File: config.mk
export PLATFORM = asap7
export DESIGN_NAME = dfb_spi_master
export DESIGN_NICKNAME = d
export VERILOG_FILES = /design/src/rtl/dfb_spi_master.sv
export SDC_FILE = /design/constraint.sdc
export NUM_CORES = 1
export LEC_CHECK = 0
export ABC_CLOCK_PERIOD_IN_PS = 260
export BUFFER_PORTS_ARGS = -buffer_cell BUFx2_ASAP7_75t_R
export CORE_MARGIN = 3
export CORE_UTILIZATION = 45
export CORNER = TC
export CTS_CLUSTER_SIZE = 24
export DETAILED_ROUTE_END_ITERATION = 7
export PLACE_DENSITY = 0.67
export SLEW_MARGIN = 25
export SYNTH_ARGS = -nofsm -noshare
export SYNTH_HDL_FRONTEND = slang
export SYNTH_SLANG_ARGS = --single-unit
File: constraint.sdc
# times in ps, capacitances in fF
create_clock -name CLKOSC -period 260 [get_ports CLKOSC]
set_input_delay 0 -clock CLKOSC [delete_from_list [all_inputs] [get_ports CLKOSC]]
set_output_delay 0 -clock CLKOSC [all_outputs]
set_load 3 [all_outputs]
File: src/rtl/dfb_spi_master.sv
// dfb_spi_master -- register-mapped SPI master for the DFB accelerator CPLD.
//
// One 8-bit transfer per DATA write. SPI mode (CPOL/CPHA), bit order and the
// SCK half-period (DIV+1 CLKOSC cycles) are programmable. Chip selects are
// driven by software only, through CSEL.
//
// Optional feature macro: DFB_SPI_IRQ_EN adds the IRQ_N port and CTRL[3] (IE).
//
// Ports:
//   CLKOSC     system clock; all state changes on the rising edge
//   RST        asynchronous reset, active low
//   REG_CS_N   register access strobe, active low; acted on at its falling edge
//   REG_RW     1 = read, 0 = write
//   REG_ADDR   register index: 0 ID, 1 STATUS, 2 CTRL, 3 DIV, 4 DATA, 5 CSEL
//   REG_WDATA  write data
//   REG_RDATA  read data, combinational from REG_ADDR (8'h00 when unmapped)
//   SPI_SCK    serial clock
//   SPI_MOSI   serial data out
//   SPI_MISO   serial data in
//   SPI_CS_N   chip selects, active low
//   IRQ_N      completion interrupt, active low (DFB_SPI_IRQ_EN builds only)
module dfb_spi_master #(
  parameter int NUM_CS = 2,
  parameter int DIV_W  = 8
) (
  input  logic              CLKOSC,
  input  logic              RST,
  input  logic              REG_CS_N,
  input  logic              REG_RW,
  input  logic [2:0]        REG_ADDR,
  input  logic [7:0]        REG_WDATA,
  output logic [7:0]        REG_RDATA,
  output logic              SPI_SCK,
  output logic              SPI_MOSI,
  input  logic              SPI_MISO,
  output logic [NUM_CS-1:0] SPI_CS_N
`ifdef DFB_SPI_IRQ_EN
  ,
  output logic              IRQ_N
`endif
);

  localparam logic [2:0] ADDR_ID     = 3'd0;
  localparam logic [2:0] ADDR_STATUS = 3'd1;
  localparam logic [2:0] ADDR_CTRL   = 3'd2;
  localparam logic [2:0] ADDR_DIV    = 3'd3;
  localparam logic [2:0] ADDR_DATA   = 3'd4;
  localparam logic [2:0] ADDR_CSEL   = 3'd5;

  typedef enum logic [1:0] {
    ST_IDLE,
    ST_LEAD,
    ST_TRAIL,
    ST_FINISH
  } state_t;

  state_t            state_reg;
  logic              cs_n_prev_reg;
  logic              cpha_reg;
  logic              cpol_reg;
  logic              lsbf_reg;
  logic              ie_bit;
  logic [DIV_W-1:0]  div_reg;
  logic [DIV_W-1:0]  cnt_reg;
  logic [2:0]        bit_cnt_reg;
  logic [7:0]        shift_reg;
  logic [7:0]        rx_reg;
  logic              busy_reg;
  logic              done_reg;
  logic              ovr_reg;
  logic [NUM_CS-1:0] csel_reg;
  logic              sck_reg;
  logic              mosi_reg;

  logic              access;
  logic              wr_en;
  logic              rd_en;
  logic              data_wr;
  logic              cfg_wr_ok;
  logic [7:0]        shift_in;

`ifdef DFB_SPI_IRQ_EN
  logic ie_reg;
  logic irq_n_reg;
  assign ie_bit = ie_reg;
  assign IRQ_N  = irq_n_reg;
`else
  assign ie_bit = 1'b0;
`endif

  // An access is taken only on the first edge of a low REG_CS_N period.
  assign access    = ~REG_CS_N & cs_n_prev_reg;
  assign wr_en     = access & ~REG_RW;
  assign rd_en     = access & REG_RW;
  assign data_wr   = wr_en && (REG_ADDR == ADDR_DATA);
  // CTRL/DIV are frozen for the whole transfer, FINISH included.
  assign cfg_wr_ok = wr_en && !busy_reg;

  // Shift register after one sample: the outgoing bit leaves from the end
  // selected by LSBF and MISO enters from the opposite end, so RX ends up in
  // the same bit order as TX.
  assign shift_in = lsbf_reg ? {SPI_MISO, shift_reg[7:1]} : {shift_reg[6:0], SPI_MISO};

  function automatic logic out_bit(input logic [7:0] v, input logic lsbf);
    return lsbf ? v[0] : v[7];
  endfunction

  assign SPI_SCK  = sck_reg;
  assign SPI_MOSI = mosi_reg;
  assign SPI_CS_N = ~csel_reg;

  always_comb begin
    REG_RDATA = 8'h00;
    case (REG_ADDR)
      ADDR_ID:     REG_RDATA = 8'h02;
      ADDR_STATUS: REG_RDATA = {busy_reg, done_reg, ovr_reg, 5'b00000};
      ADDR_CTRL:   REG_RDATA = {4'b0000, ie_bit, lsbf_reg, cpol_reg, cpha_reg};
      ADDR_DIV:    REG_RDATA[DIV_W-1:0] = div_reg;
      ADDR_DATA:   REG_RDATA = rx_reg;
      ADDR_CSEL:   REG_RDATA[NUM_CS-1:0] = csel_reg;
      default:     REG_RDATA = 8'h00;
    endcase
  end

  always_ff @(posedge CLKOSC or negedge RST) begin
    if (!RST) begin
      state_reg     <= ST_IDLE;
      cs_n_prev_reg <= 1'b1;
      cpha_reg      <= 1'b0;
      cpol_reg      <= 1'b0;
      lsbf_reg      <= 1'b0;
      div_reg       <= '1;
      cnt_reg       <= '0;
      bit_cnt_reg   <= 3'd0;
      shift_reg     <= 8'hFF;
      rx_reg        <= 8'hFF;
      busy_reg      <= 1'b0;
      done_reg      <= 1'b0;
      ovr_reg       <= 1'b0;
      csel_reg      <= '0;
      sck_reg       <= 1'b0;
      mosi_reg      <= 1'b1;
`ifdef DFB_SPI_IRQ_EN
      ie_reg        <= 1'b0;
      irq_n_reg     <= 1'b1;
`endif
    end else begin
      cs_n_prev_reg <= REG_CS_N;

      if (cfg_wr_ok && REG_ADDR == ADDR_CTRL) begin
        cpha_reg <= REG_WDATA[0];
        cpol_reg <= REG_WDATA[1];
        lsbf_reg <= REG_WDATA[2];
`ifdef DFB_SPI_IRQ_EN
        ie_reg   <= REG_WDATA[3];
`endif
      end
      if (cfg_wr_ok && REG_ADDR == ADDR_DIV)
        div_reg <= REG_WDATA[DIV_W-1:0];
      if (wr_en && REG_ADDR == ADDR_CSEL)
        csel_reg <= REG_WDATA[NUM_CS-1:0];

      if (rd_en && REG_ADDR == ADDR_STATUS)
        ovr_reg <= 1'b0;
      if (data_wr && busy_reg)
        ovr_reg <= 1'b1;
      if (rd_en && REG_ADDR == ADDR_DATA)
        done_reg <= 1'b0;

`ifdef DFB_SPI_IRQ_EN
      irq_n_reg <= ~(done_reg & ie_reg);
`endif

      case (state_reg)
        ST_IDLE: begin
          // Idle SCK tracks CPOL, including a CPOL change written this cycle.
          sck_reg <= (cfg_wr_ok && REG_ADDR == ADDR_CTRL) ? REG_WDATA[1] : cpol_reg;
          if (data_wr) begin
            shift_reg   <= REG_WDATA;
            mosi_reg    <= out_bit(REG_WDATA, lsbf_reg);
            done_reg    <= 1'b0;
            busy_reg    <= 1'b1;
            cnt_reg     <= div_reg;
            bit_cnt_reg <= 3'd0;
            sck_reg     <= cpol_reg ^ cpha_reg;
            state_reg   <= ST_LEAD;
          end
        end
        ST_LEAD: begin
          if (cnt_reg == '0) begin
            if (!cpha_reg)
              shift_reg <= shift_in;
            cnt_reg   <= div_reg;
            sck_reg   <= ~(cpol_reg ^ cpha_reg);
            state_reg <= ST_TRAIL;
          end else begin
            cnt_reg <= cnt_reg - 1'b1;
          end
        end
        ST_TRAIL: begin
          if (cnt_reg == '0) begin
            if (cpha_reg)
              shift_reg <= shift_in;
            cnt_reg <= div_reg;
            if (bit_cnt_reg == 3'd7) begin
              // MOSI keeps the last bit; SCK goes straight back to idle.
              sck_reg   <= cpol_reg;
              state_reg <= ST_FINISH;
            end else begin
              // CPHA=1 samples on this same edge, so the next bit comes from
              // the freshly shifted value.
              mosi_reg    <= out_bit(cpha_reg ? shift_in : shift_reg, lsbf_reg);
              bit_cnt_reg <= bit_cnt_reg + 3'd1;
              sck_reg     <= cpol_reg ^ cpha_reg;
              state_reg   <= ST_LEAD;
            end
          end else begin
            cnt_reg <= cnt_reg - 1'b1;
          end
        end
        ST_FINISH: begin
          // Placed after the DATA-read clear so a coincident read cannot
          // cancel DONE.
          rx_reg    <= shift_reg;
          done_reg  <= 1'b1;
          busy_reg  <= 1'b0;
          sck_reg   <= cpol_reg;
          state_reg <= ST_IDLE;
        end
        default: state_reg <= ST_IDLE;
      endcase
    end
  end

endmodule

; After elaboration in Yosys (flattened, before gate mapping)
; Cells that the tools add are included.
[classes]
n_addsub = 2
n_eq_ne = 15
mux = 40
bitwise_logic = 8
n_reduce_logical = 25
[op_table]
columns = op, count
row1 = 2-to-1 mux 8 bit, 8
row2 = one-hot mux 6 bit (4 select lines), 1
row3 = one-hot mux 8 bit (3 select lines), 1
row4 = one-hot mux 8 bit (2 select lines), 1
row5 = 2-to-1 mux 1 bit, 15
row6 = != test 2 bit (second input constant), 6
row7 = one-hot mux 2 bit (5 select lines), 1
row8 = == test 3 bit (second input constant), 3
row9 = 2-to-1 mux 3 bit, 3
row10 = logical AND 1 bit, 8
row11 = logical NOT 8 bit, 1
row12 = 2-to-1 mux 2 bit, 4
row13 = one-hot mux 2 bit (4 select lines), 1
row14 = nonzero test 2 bit, 4
row15 = subtractor 8 x 1 -> 8 bit (second input constant), 1
row16 = == test 3 x 2 -> 1 bit (second input constant), 2
row17 = one-hot mux 1 bit (2 select lines), 3
row18 = one-hot mux 3 bit (2 select lines), 1
row19 = AND reduction 2 bit, 3
row20 = AND reduction 6 bit, 1
row21 = AND reduction 5 bit, 1
row22 = == test 2 bit (second input constant), 2
row23 = one-hot mux 1 bit (4 select lines), 1
row24 = AND reduction 4 bit, 1
row25 = 13 further kinds, 17
[word_totals]
register_bits = 48
in_bits = 16
output_inout_bits = 12
word_cells = 107

; Longest topological paths before layout
; Gate-level depths: netlist of run 1.
[logic_depth]
depth_word = 8
depth_mapped = 8
mapped_depth_nobuf = 5

; Least setup slack after synthesis of run 1
; OpenSTA, ideal clock, no wires.
[synth_path]
kind = register to register
start = register cs_n_prev_reg
end = register cnt_reg[0]
setup_ps = 25.9
arrival_ps = 251.1
t_required_ps = 234.1
slack_ps = -17.0
stages_incl_launch_ff = 7
path_buffers = 1
period_less_slack_ps = 277.0
path_cell_list = DFFASRHQNx1 > OR3x1 > OR4x2 > AO21x1 > BUFx6f > AO21x1 > AOI21x1
[synth_via]
elab_chain_len = 5
[synth_rtl]
columns = item, line_no
row1 = start: declaration, 58  ; logic cs_n_prev_reg;
row2 = start signal: assignment, 128  ; cs_n_prev_reg <= 1'b1;
row3 = start signal: assignment, 148  ; cs_n_prev_reg <= REG_CS_N;
row4 = bitwise AND 1 bit, 92  ; assign access = ~REG_CS_N & cs_n_prev_reg;
row5 = bitwise AND 1 bit, 93  ; assign wr_en = access & ~REG_RW;
row6 = logical AND 1 bit, 95  ; assign data_wr = wr_en && (REG_ADDR == ADDR_DATA);
row7 = != test 2 bit (no source line), -
row8 = AND reduction 2 bit (no source line), -
row9 = end signal: assignment, 183  ; cnt_reg <= div_reg;
row10 = end signal: assignment, 193  ; cnt_reg <= div_reg;
row11 = end signal: assignment, 197  ; cnt_reg <= cnt_reg - 1'b1;
row12 = end: declaration, 64  ; logic [DIV_W-1:0] cnt_reg;
; No other way between the ends.
; A chain may end at the register's enable or synchronous reset.

; Final worst setup path of run 1
[layout_path]
start = register cs_n_prev_reg
end = register cnt_reg[7]
; The elaborated chain is that of the path after synthesis.

==> results of run 1 <==
[worst paths after layout]
check	to	from	slack, ps
hold reg to reg	SPI_MOSI$_DFFE_PN1P_	SPI_MOSI$_DFFE_PN1P_	54
hold / removal	div_reg[3]$_DFFE_PN1P_	REG_WDATA[3]	6
min in group asynchronous	div_reg[1]$_DFFE_PN1P_	RST	10
max in group asynchronous	shift_reg[7]$_DFFE_PN1P_	RST	95
setup / recovery	cnt_reg[7]$_DFFE_PN0P_	cs_n_prev_reg$_DFF_PN1_	-6
setup reg to reg	cnt_reg[7]$_DFFE_PN0P_	cs_n_prev_reg$_DFF_PN1_	-6
[cells by family (layout without fill, tap and decap cells)]
group                     Yosys count  count (layout)
xor gates and xnor gates            1               1
buffers and inverters              42             145
AOI/OAI and AO/OA                 118             118
other                               1              48
and+or+nand+nor                    99              99
DFF                                48              48
[power by group]
part	internal, mW	switching, mW
registers	0.172	0.0162
clock network	0.0262	0.0770
logic	0.0587	0.0557
total	0.257	0.149
[repair_timing]
item | CTS | global route
endpoints found under the hold margin | 74 | 2
hold buffers | 36 | 1
endpoints found under the setup margin | 23 | 29
resized for setup | 6 | 8
setup buffers | 4 | 3
pin swaps | 11 | 4
[layout make-up]
type / instances / area share (%)
multi-input cells: 218 / 41.0
flip-flops and latches: 48 / 31.9
repair buffers: 112 / 16.6
tie cells: 48 / 3.68
well taps: 70 / 3.58
inverters: 25 / 2.05
clock buffers: 5 / 0.639
clock inverters: 3 / 0.486
[stage by stage]
step	std cells	TNS [ps]	total power, mW
global route	529	-136	0.420
detailed placement	477	-10.3	0.295
CTS	525	-28.5	0.404
global placement	477	-2.35	0.294
floorplan	356	-67.1	0.267
finish	529	-47.3	0.406
[synth_stat cells, drive strengths merged (7+ instances only)]
master and number:
BUF 17, NAND2 38, AND2 14, OAI22 12, DFFASRHQN 48, AOI21 15, OA21 42, INV 25
NOR2 8, AO32 7, AO21 19, OR3 20, AND3 7
[layer usage]
metal | share of wire (%) | global-route usage (%) | vias up
M1 | - | - | 1348
M2 | 39 | 11.9 | 1946
M3 | 49 | 10.1 | 188
M4 | 9.6 | 1.34 | 21
M5 | 2.6 | 1.18 | 0
M6 | 0 | 0 | 0
M7 | 0 | 0 | -
[placed cells by master, fill, tap and decap left out, types with 3 or more instances in the layout]
cell type                Yosys  routed
NOR2x2_ASAP7_75t_R           1       3
AO32x1_ASAP7_75t_R           7       7
OA21x2_ASAP7_75t_R          42      42
NOR2x1_ASAP7_75t_R           7       5
TIEHIx1_ASAP7_75t_R          1      48
AND2x2_ASAP7_75t_R          14      13
AND3x1_ASAP7_75t_R           7       5
BUFx3_ASAP7_75t_R            4      38
DFFASRHQNx1_ASAP7_75t_R     48      48
NAND2x1_ASAP7_75t_R         38      38
BUFx2_ASAP7_75t_R            8      68
OA211x2_ASAP7_75t_R          6       6
OAI21x1_ASAP7_75t_R          4       4
AOI211x1_ASAP7_75t_R         3       3
BUFx6f_ASAP7_75t_R           2      10
OA22x2_ASAP7_75t_R           3       3
AO21x1_ASAP7_75t_R          19      19
AOI21x1_ASAP7_75t_R         15      15
INVx1_ASAP7_75t_R           23      22
OR3x1_ASAP7_75t_R           19      19
OAI22x1_ASAP7_75t_R         12      12
[worst reg2reg max path: stages, from the launching register on]
cell                     delay [ps]
DFFASRHQNx1_ASAP7_75t_R          74
OR3x1_ASAP7_75t_R                40
OR4x2_ASAP7_75t_R                55
AOI21x1_ASAP7_75t_R              32
AND3x1_ASAP7_75t_R               31
AO21x1_ASAP7_75t_R               18
==> results summary, run 1 <==
The run finished, with violations left. The checks that failed: negative setup slack. The die covers 252 sq um. The area of the multi-input gates is around 23 sq um. The number of hold violations in the final report came out at 0. The final critical delay including setup and external delays is roughly 270 ps. The number of maximum-capacitance violations is 0. The synthesized cell area came out at approximately 44 sq um. The clock reaches the later pin of the worst-skew pair after roughly 60 ps.

Walking the worst path, the cells encountered are OR3x1, OR4x2, AOI21x1, AND3x1, AO21x1. The total power per unit cell area came out at roughly 7000 nW/um^2. The final layout contains roughly 470 nets. The number of warnings printed during yosys synthesis came out at 1.

Detailed routing placed a total of 101 um of wire on M4. The effective utilization at floorplan is between 40 and 50%. The most used flip-flop cell after synthesis is DFFASRHQNx1_ASAP7_75t_R.

The maximum fanout count along the critical path is 6. After synthesis, the share of flip-flops with an asynchronous set or reset is 100%. The largest voltage drop on the vdd net came out at roughly 2.6 mV. Counting cells, the worst reg-to-reg path comes to 5.

The utilization after layout came out at between 60% and 70%. The post-detailed-route wirelength per cell came out at 1.99 um. The global-route wire length before repair is approximately 1700 um. The worst hold path cell count came out at 5. Counting every sink on the clock net gives 48. The number of instances in the synthesized netlist is between 300 and 400. The area of the core region came out at slightly above 90 sq um. The cell family with the largest share of critical-path delay is simple AND/OR/NAND/NOR gates. After synthesis, the largest family of logic cells by area is compound AO/OA/AOI/OAI gates.

The combined flip-flop and latch cell area came out at 18.2 sq um. The cell at the root of the clock tree is BUFx2_ASAP7_75t_R. The headroom to the max-slew limit is about 44%. The xor-xnor portion of the synthesized cell area is less than 1%. The compound-gate portion of the synthesized area is a little over 30%. Data on the critical path is required at its endpoint by 302 ps. The largest total area in the synthesized netlist belongs to DFFASRHQNx1_ASAP7_75t_R. STA classifies the critical path startpoint as a register. Compared with the post-synthesis result, the final layout area differs by 30.1%. The total number of vias came out at approximately 3,500. The setup slack at placement came out at -5.79 ps. The filler cell count is between 400 and 500. The M3 wire length is 516 um.

The count of final setup violators came out at 16. The fraction of final layout cells with drive strength greater than 1 is between 40% and 50%. The cell row count came out at 35. Of the total synthesized cell area, the portion taken by AND, OR, NAND and NOR gates is about a fifth. The number of buffers on the longest clock path is 2. The share of the yosys chip area belonging to registers is about two fifths. The portion of synthesized cell area occupied by the leading cell type came out at about two fifths. The finished layout cell area came out at about 57 sq um. The adder and majority cell fraction of the synthesized area came out at 0%.

After synthesis, the cell types taking the most area are DFFASRHQNx1_ASAP7_75t_R 42%, OA21x2_ASAP7_75t_R 9.8%, NAND2x1_ASAP7_75t_R 7.6%, OAI22x1_ASAP7_75t_R 4.0%, AOI21x1_ASAP7_75t_R 4.0%. The register clock-pin slew on the reported worst setup and hold paths came out at around 49 ps. The iteration-0 DRC count of the detailed router came out at 59. The global routing usage summed across all routing layers came out at roughly 5.1%.

The highest clock rate came out at between 3000 and 4000 MHz. The path length in cells of the critical path came out at 5. The class of the tightest hold or removal check is in2reg. The per-cell via count in the routed design came out at 6.62. The die extent in y is about 16 um.

The worst setup path is of the reg2reg kind. The measured slew at the worst slew-check pin came out at between 150 and 200 ps. Counting flops and latches in the post-synthesis netlist gives 48. The total wirelength of the detailed-routed design is ~1100 um. The aggregate global routing overflow is 0. The mean area per synthesized cell is between 0.1 and 0.15 sq um.

The placed instances occupy a cell area of 52.3 sq um. The worst setup path is captured at a register. The I/O pin count is 28. The die is 15.9 um wide. The detail route stage leaves a number of antenna-violating nets equal to 0. The leakage dissipation is ~53 nW. The worst setup margin is -5.73 ps. The delay of the slowest cell on the worst path came out at 74 ps.

The worst-case clock skew is between 6 and 7 ps. The slowest stage of the critical path is the DFFASRHQNx1_ASAP7_75t_R cell. Of the available clock period, the critical path in the final layout requires 102%. The residual DRC count came out at 0. On the final layout, the worst hold slack is a little under 6 ps. Counting the buffers created by CTS gives 5.

The max-slew violation count came out at 0. After synthesis, the netlist uses 38 different library cells. At the end of routability-driven placement, the weighted congestion stood at approximately 0.56. The via count of the first global-routing pass was 3,258. The number of detailed-routing iterations run before antenna repair came out at 2.

The worst path buffer plus inverter count is 0. The CTS tree is built. Entering global routing, the biggest net connects 35 pins. The routed length on M2 came out at a little over 400 um.

The arrival time of data at the critical path endpoint is 308 ps. The number of port buffers is 27. The number of H-tree levels came out at 2.

Setup repair after global routing could not meet its margin everywhere. 0 antenna diodes ended up in the layout. The HPWL after detailed placement is a little under 800 um.
Power figures use the tool's default switching activity.
==> run 2, diff against run 1 <==
--- a/config.mk
+++ b/config.mk
@@ -5,14 +5,13 @@
 export SDC_FILE = /design/constraint.sdc
 export NUM_CORES = 1
 export LEC_CHECK = 0
-export ABC_CLOCK_PERIOD_IN_PS = 260
+export ABC_CLOCK_PERIOD_IN_PS = 330
 export BUFFER_PORTS_ARGS = -buffer_cell BUFx2_ASAP7_75t_R
 export CORE_MARGIN = 3
 export CORE_UTILIZATION = 45
 export CORNER = TC
 export CTS_CLUSTER_SIZE = 24
 export DETAILED_ROUTE_END_ITERATION = 7
-export PLACE_DENSITY = 0.67
 export SLEW_MARGIN = 25
 export SYNTH_ARGS = -nofsm -noshare
 export SYNTH_HDL_FRONTEND = slang
==> constraint.sdc (replaced) <==
# times in ps, capacitances in fF
create_clock -name CLKOSC -period 330 [get_ports CLKOSC]
set_input_delay 49.5 -clock CLKOSC [delete_from_list [all_inputs] [get_ports CLKOSC]]
set_output_delay 49.5 -clock CLKOSC [all_outputs]
set_load 3 [all_outputs]
==> run 2 against run 1 <==
  * The flow now finishes without violations
  * Global-route usage is 0.29 points lower
  * Non-clock buffer count is 68 lower
  * Register-to-register slack better by 29 ps
  * Total power is 22% lower
  * First-iteration DRC count is 1.7% lower
  * Via count is 9.3% lower
  * Routed wire length is 6.1% lower
  * Largest power group unchanged
  * Sequential power is 21% lower
  * Setup slack better by 29 ps
  * Combinational power is 30% lower
==> results summary, run 2 (synthesis results as in run 1) <==
The post-detailed-route wirelength per cell is 2.15 um (+7.8%). The final antenna diode count is 0 (unchanged). The number of port buffers came out at 27 (unchanged).

The number of hold violations in the final report is 0 (unchanged). The count of final setup violators was 0 (-16). The remaining antenna violation count after routing came out at 0 (unchanged). The kind of end point of the critical path is a register. The delay of the slowest cell on the worst path is 76 ps (+2 ps).

The residual DRC count is 0 (unchanged). The I/O pin count came out at 28 (unchanged). The highest clock rate came out at 3260 MHz (-13%). The share of total power in the clock network is 28.0% (+2.6 points).

The TritonCTS buffer count is 5 (unchanged). The leakage dissipation was 41.6 nW (-21%). The fraction of final layout cells with drive strength greater than 1 is 32.5% (-12 points). The weighted congestion at the end of routability-driven global placement came to 0.548 (-2.1%). The pin count of the biggest net entering global routing is 29 (-17%). In this design, the largest share of critical-path delay is due to simple AND/OR/NAND/NOR gates. The effective utilization at floorplan is 47.2% (unchanged). The maximum fanout count along the critical path is 10 (+4). The clock latency of the later-clocked register in the worst-skew pair came out at 58 ps (-2 ps). The overall die area was 252 sq um (unchanged).

The final-stage net count is 406 (-14%). The total power per unit cell area came out at 6270 nW/um^2 (-12%). The area added between synthesis and finish came out at 15.1%. The final critical delay including setup and external delays was 307 ps (+41.1 ps). The signal on the critical path passes through AND5x1, AND2x2, AND3x1, OR3x1, OA21x2. The total number of vias was 3,176 (-9.3%). The fraction of power spent switching nets came to 34.7% (-2.0 points). The number of maximum-capacitance violations came out at 0 (unchanged).

The relative contribution of sequential cells to total power is 46.8% (+0.5 points). The area of the multi-input gates came out at 22.7 sq um (-2.8%). The largest voltage drop on the vdd net was 2.07 mV (-22%).

The kind of critical path is reg2reg. The filler cell count came to 530 (+7.7%). The register clock-pin slew on the reported worst setup and hold paths was 46 ps (-2 ps).

The tightest min-delay check is of the in2reg type. The flow ran to the end, and the final reports show no timing, DRC or antenna violations. The per-cell via count in the routed design came out at 6.89 (+4.0%).

The reported net switching power is 0.110 mW (-26%). The iteration-0 DRC count of the detailed router is 58 (-1.7%). The M3 wire length was 478 um (-7.4%). The number of buffers on the longest clock path is 2 (unchanged). The global routing usage summed across all routing layers came out at 4.79% (-0.29 points). The share of the clock period used by the worst path came out at 93.0% (-9.2 points). The share of power burned in combinational logic came out at 25.2% (-3.0 points). The die extent in y is 15.9 um (unchanged). The HPWL after detailed placement is 776 um (-0.61%). The cell row count is 35 (unchanged). The combined flip-flop and latch cell area is 18.2 sq um (unchanged).

The worst setup path is launched from a register. The headroom to the max-slew limit came out at 66.7% (+22 points). The arrival time of data at the critical path endpoint is 348 ps (+40 ps).

The area of the core region is 92.9 sq um (unchanged). CTS placed an instance of BUFx2_ASAP7_75t_R at the clock tree root. The aggregate global routing overflow is 0 (unchanged). The number of H-tree levels came out at 2 (unchanged). The accumulated negative setup slack is 0 ps (+47.3 ps). The M4 layer wire length in the routed design came out at 79 um (-22%). The global-route wire length before repair is 1550 um (-7.1%).

The routed length on M2 came to 404 um (-1.2%). The width of the chip came to 15.9 um (unchanged). The worst-case clock skew is 6.87 ps (+0.00622 ps).

The total placed cells including tap cells came to 450 (-5.7%). The number of detailed-routing iterations run before antenna repair came to 3 (+1). The via count of the first global-routing pass came to 2,906 (-11%).

The total wirelength of the detailed-routed design is 991 um (-6.1%). The slowest stage of the critical path belongs to the cell DFFASRHQNx1_ASAP7_75t_R. The library cells used most frequently in the layout, excluding fill and tap cells, are 48 x DFFASRHQNx1_ASAP7_75t_R, 48 x TIEHIx1_ASAP7_75t_R, 42 x OA21x2_ASAP7_75t_R, 38 x NAND2x1_ASAP7_75t_R, 35 x BUFx2_ASAP7_75t_R. TritonCTS built the clock tree. The measured slew at the worst slew-check pin is 107 ps (-71.4 ps). The max-slew violation count was 0 (unchanged). The critical path required time is 371 ps (+69 ps). The worst path buffer plus inverter count is 0 (unchanged). The final worst hold slack came out at 7.81 ps (+2.01 ps).

The post-route non-filler standard cell count was 461 (-13%). The total number of clock tree sinks is 48 (unchanged). The internal power summed over all cells is 0.206 mW (-20%). The overall power consumption came out at 0.316 mW (-22%). Setup repair after global routing left no endpoint under its margin.
==> run 2: cell count changes in the layout (fill, tap and decap cells not counted), sizes merged <==
cell / delta
BUF: -66
INV: -2
==> run 2: final timing paths <==
path	startpoint	to	slack, ps	cells after the start
setup / recovery	cnt_reg[2]$_DFFE_PN0P_	shift_reg[7]$_DFFE_PN1P_	23	5
hold / removal	REG_WDATA[4]	div_reg[4]$_DFFE_PN1P_	8	2
setup reg to reg	cnt_reg[2]$_DFFE_PN0P_	shift_reg[7]$_DFFE_PN1P_	23	5
hold reg to reg	SPI_MOSI$_DFFE_PN1P_	SPI_MOSI$_DFFE_PN1P_	55	1
max in group asynchronous	RST	shift_reg[7]$_DFFE_PN1P_	202	3
min in group asynchronous	RST	csel_reg[0]$_DFFE_PN0P_	14	2
==> run 2: layout make-up <==
| cell class | instances | area share [%] |
|---|---|---|
| clock inverter | 1 | 0.144 |
| timing repair buffer | 44 | 7.02 |
| multi-input combinational | 218 | 45.0 |
| tie | 48 | 4.16 |
| sequential | 48 | 36.1 |
| inverter | 25 | 2.28 |
| clock buffer | 7 | 1.27 |
| tap | 70 | 4.05 |
==> run 2: stage by stage <==
step	util [%]	instance area [sq um]	setup WS, ps
floorplan	-	45.9	53.0
global placement	53.3	49.5	37.8
detailed placement	53.3	49.5	32.4
CTS	54.2	50.4	6.06
global route	54.3	50.5	15.7
finish	54.3	50.5	23.1
==> run 2: routing by layer <==
layer	up-vias	global-route usage [%]	part of all wire [%]
M6	0	0	0
M4	23	1.34	8.0
M1	1212	-	-
M7	-	0	0
M2	1808	11.2	41
M5	0	1.16	2.9
M3	133	9.47	48
==> run 2: power by group through the flow <==
stage	Sequential, mW	Clock, mW	Combinational [mW]
6_report	0.148	0.0885	0.0797
3_5_place_dp	0.155	0	0.0767
2_1_floorplan	0.150	0	0.0603
5_1_grt	0.149	0.0948	0.0847
3_3_place_gp	0.155	0	0.0762
4_1_cts	0.150	0.0901	0.0772
==> run 2: timing repair <==
item | CTS | global route
setup buffers | 0 | 1
gates resized for setup | 0 | 0
hold buffers | 2 | 0
endpoints found under the setup margin | 0 | 1
endpoints found under the hold margin | 11 | 0
==> run 3, diff against run 2 <==
--- a/config.mk
+++ b/config.mk
@@ -12,6 +12,7 @@
 export CORNER = TC
 export CTS_CLUSTER_SIZE = 24
 export DETAILED_ROUTE_END_ITERATION = 7
+export HOLD_SLACK_MARGIN = 12.0
 export SLEW_MARGIN = 25
 export SYNTH_ARGS = -nofsm -noshare
 export SYNTH_HDL_FRONTEND = slang
==> run 3 against run 2 <==
  * Sequential share of layout area shrank 0.46 points
  * Combinational power increased by 2%
  * Total power rose by 0.52%
  * Core utilization increased by 0.71 points
  * Flip-flop and latch count is the same
  * Routed wire length up 0.50%
  * Non-clock buffer count rose by 9
  * Critical endpoint is now shift_reg[0]$_DFFE_PN1P_
  * Critical path depth stayed put
  * Clock skew is 0.67 ps lower
  * Cell count grew 2.0%
  * Die area is the same
  * Global-route usage hardly changed
==> results summary, run 3 (synthesis results as in run 1) <==
The run finished with clean final reports. The final-stage net count came out at 415 (+2.2%). The critical path required time was 372 ps (about the same).

Setup repair after global routing left no endpoint under its margin. The I/O pin count is 28 (unchanged). The area of the core region came out at 92.9 sq um (unchanged). CTS placed an instance of BUFx2_ASAP7_75t_R at the clock tree root. The headroom to the max-slew limit came out at 67.3% (+0.69 points). The measured slew at the worst slew-check pin came to 104 ps (-2.21 ps). The accumulated negative setup slack came out at 0 ps (unchanged). The arrival time of data at the critical path endpoint is 349 ps (about the same).

The critical path startpoint category is a register. The iteration-0 DRC count of the detailed router came to 58 (unchanged). The post-cts repair resize count was 0 (unchanged). The count of final setup violators came out at 0 (unchanged). The die extent in y came out at 15.9 um (unchanged).

STA classifies the critical path endpoint as a register. The total wirelength of the detailed-routed design is 996 um (+0.50%). The reported net switching power came out at 0.110 mW (+0.28%). The share of total power in the clock network came out at 27.8% (-0.2 points).

The setup slack at placement came out at 32.4 ps (unchanged). The effective utilization at floorplan is 47.2% (unchanged). The HPWL after detailed placement is 776 um (unchanged). The max-slew violation count is 0 (unchanged).

The largest voltage drop on the vdd net came to 1.96 mV (-5.2%). The per-cell via count in the routed design was 6.85 (-0.59%). The remaining antenna violation count after routing came out at 0 (unchanged). The weighted congestion at the end of routability-driven global placement came out at 0.548 (unchanged). The maximum fanout count along the critical path came out at 10 (unchanged).

The fraction of power spent switching nets came out at 34.6% (-0.083 points). The leakage dissipation came out at 42.2 nW (+1.5%). The global-route wire length before repair came out at 1560 um (+0.65%). The share of the clock period used by the worst path came out at 92.9% (about the same).

The share of power burned in combinational logic was 25.6% (+0.4 points). The total cell area at the placement stage was 49.5 sq um (unchanged). The number of maximum-capacitance violations is 0 (unchanged).

The slowest stage of the critical path is the DFFASRHQNx1_ASAP7_75t_R cell. The total number of clock tree sinks is 48 (unchanged). Walking the worst path, the cells encountered are AND5x1, AND2x2, AND3x1, OR3x1, OA21x2. The finished layout cell area came out at 51.1 sq um (+1.3%). The residual DRC count came out at 0 (unchanged). The via count of the first global-routing pass is 2,932 (+0.89%). The delay of the slowest cell on the worst path came out at 76 ps (about the same). The worst-case clock skew is 6.20 ps (-0.673 ps). The overall die area came out at 252 sq um (unchanged).

The number of hold violations in the final report came out at 0 (unchanged). The total power per unit cell area is 6220 nW/um^2 (-0.77%). The width of the chip came out at 15.9 um (unchanged).

The number of detailed-routing iterations run before antenna repair is 4 (+1). The global routing usage summed across all routing layers is 4.82% (+0.030 points). The pin count of the biggest net entering global routing came to 29 (unchanged). The critical path is of the reg2reg type. The clock latency of the later-clocked register in the worst-skew pair came out at 58 ps (about the same). The TritonCTS buffer count came out at 5 (unchanged).

The total number of vias is 3,219 (+1.4%). The number of H-tree levels is 2 (unchanged). The post-detailed-route wirelength per cell is 2.12 um (-1.4%). TritonCTS built the clock tree. The final critical delay including setup and external delays was 307 ps (-0.269 ps).

The highest clock rate is 3260 MHz (about the same). The cell row count came to 35 (unchanged). The final antenna diode count is 0 (unchanged). The fraction of final layout cells with drive strength greater than 1 came out at 34.0% (+1.5 points). The aggregate global routing overflow is 0 (unchanged). The number of buffers on the longest clock path is 2 (unchanged). The number of port buffers is 27 (unchanged).

The register clock-pin slew on the reported worst setup and hold paths came out at 46 ps (about the same). The class of the tightest hold or removal check is in2async. The internal power summed over all cells is 0.208 mW (+0.65%). In the layout the commonest cells are 48 x DFFASRHQNx1_ASAP7_75t_R, 48 x TIEHIx1_ASAP7_75t_R, 44 x BUFx2_ASAP7_75t_R, 42 x OA21x2_ASAP7_75t_R, 38 x NAND2x1_ASAP7_75t_R. The worst setup margin came out at 23.4 ps (+0.269 ps).

Compared with the post-synthesis result, the final layout area differs by 16.6%. The relative contribution of sequential cells to total power was 46.6% (-0.2 points).
==> run 3: changes by cell type in the layout (fill, tap and decap cells not counted) <==
cell,delta
BUFx2_ASAP7_75t_R,+9
==> run 3: repair_timing <==
action                                  CTS  global route
endpoints found under the hold margin    23             4
hold buffers                              9             2
endpoints found under the setup margin    0             1
setup buffers                             0             1
==> run 3: worst paths after layout <==
path                                   startpoint                        to  slack [ps]  cells past startpoint
max in group asynchronous                     RST  shift_reg[7]$_DFFE_PN1P_         203                      3
hold reg to reg              SPI_MOSI$_DFFE_PN1P_      SPI_MOSI$_DFFE_PN1P_          55                      1
hold / removal                                RST   csel_reg[0]$_DFFE_PN0P_          14                      2
setup / recovery           cnt_reg[2]$_DFFE_PN0P_  shift_reg[0]$_DFFE_PN1P_          23                      5
setup reg to reg           cnt_reg[2]$_DFFE_PN0P_  shift_reg[0]$_DFFE_PN1P_          23                      5
min in group CLKOSC                  REG_WDATA[4]    div_reg[4]$_DFFE_PN1P_          25                      3
==> run 3: power groups by stage <==
stage | Combinational (mW) | Sequential [mW] | Clock [mW]
after floorplan | 0.0603 | 0.150 | 0
final | 0.0815 | 0.148 | 0.0884
after global placement | 0.0762 | 0.155 | 0
after CTS | 0.0786 | 0.150 | 0.0901
after detailed placement | 0.0767 | 0.155 | 0
after global routing | 0.0865 | 0.149 | 0.0948
==> run 3: area by class of cell <==
| type | instances | area [sq um] |
|---|---|---|
| clock buffer | 7 | 0.642 |
| timing repair buffer | 53 | 4.20 |
| sequential | 48 | 18.2 |
| tap | 70 | 2.04 |
| multi-input combinational | 218 | 22.7 |
| fill | 528 | 41.8 |
| clock inverter | 1 | 0.0729 |
| tie | 48 | 2.10 |
| inverter | 25 | 1.15 |
==> run 3: per-layer routing <==
layer / share of wire [%] / global-route usage, % / wire (um) / up-vias
M7: 0 / 0 / 0 / -
M6: 0 / 0 / 0 / 0
M5: 3.0 / 1.20 / 30 / 0
M4: 8.0 / 1.34 / 80 / 23
M3: 48 / 9.57 / 481 / 135
M2: 41 / 11.2 / 404 / 1831
M1: - / - / - / 1230
==> run 3: through the flow <==
step	util, %	total power, mW	instances	hold slack (ps)
after detailed placement	53.3	0.231	450	56.6
after floorplan	-	0.211	356	22.8
final	55.0	0.318	470	14.1
after global routing	55.0	0.330	470	13.7
after CTS	54.8	0.318	467	13.8
after global placement	53.3	0.231	450	57.4
==> run 3: worst max-delay path, delay by kind of cell (launching register included) <==
family	cells	cell delay [ps]
AND/OR/NAND/NOR	4	190
AO/OA/AOI/OAI	1	21
flip-flops	1	76
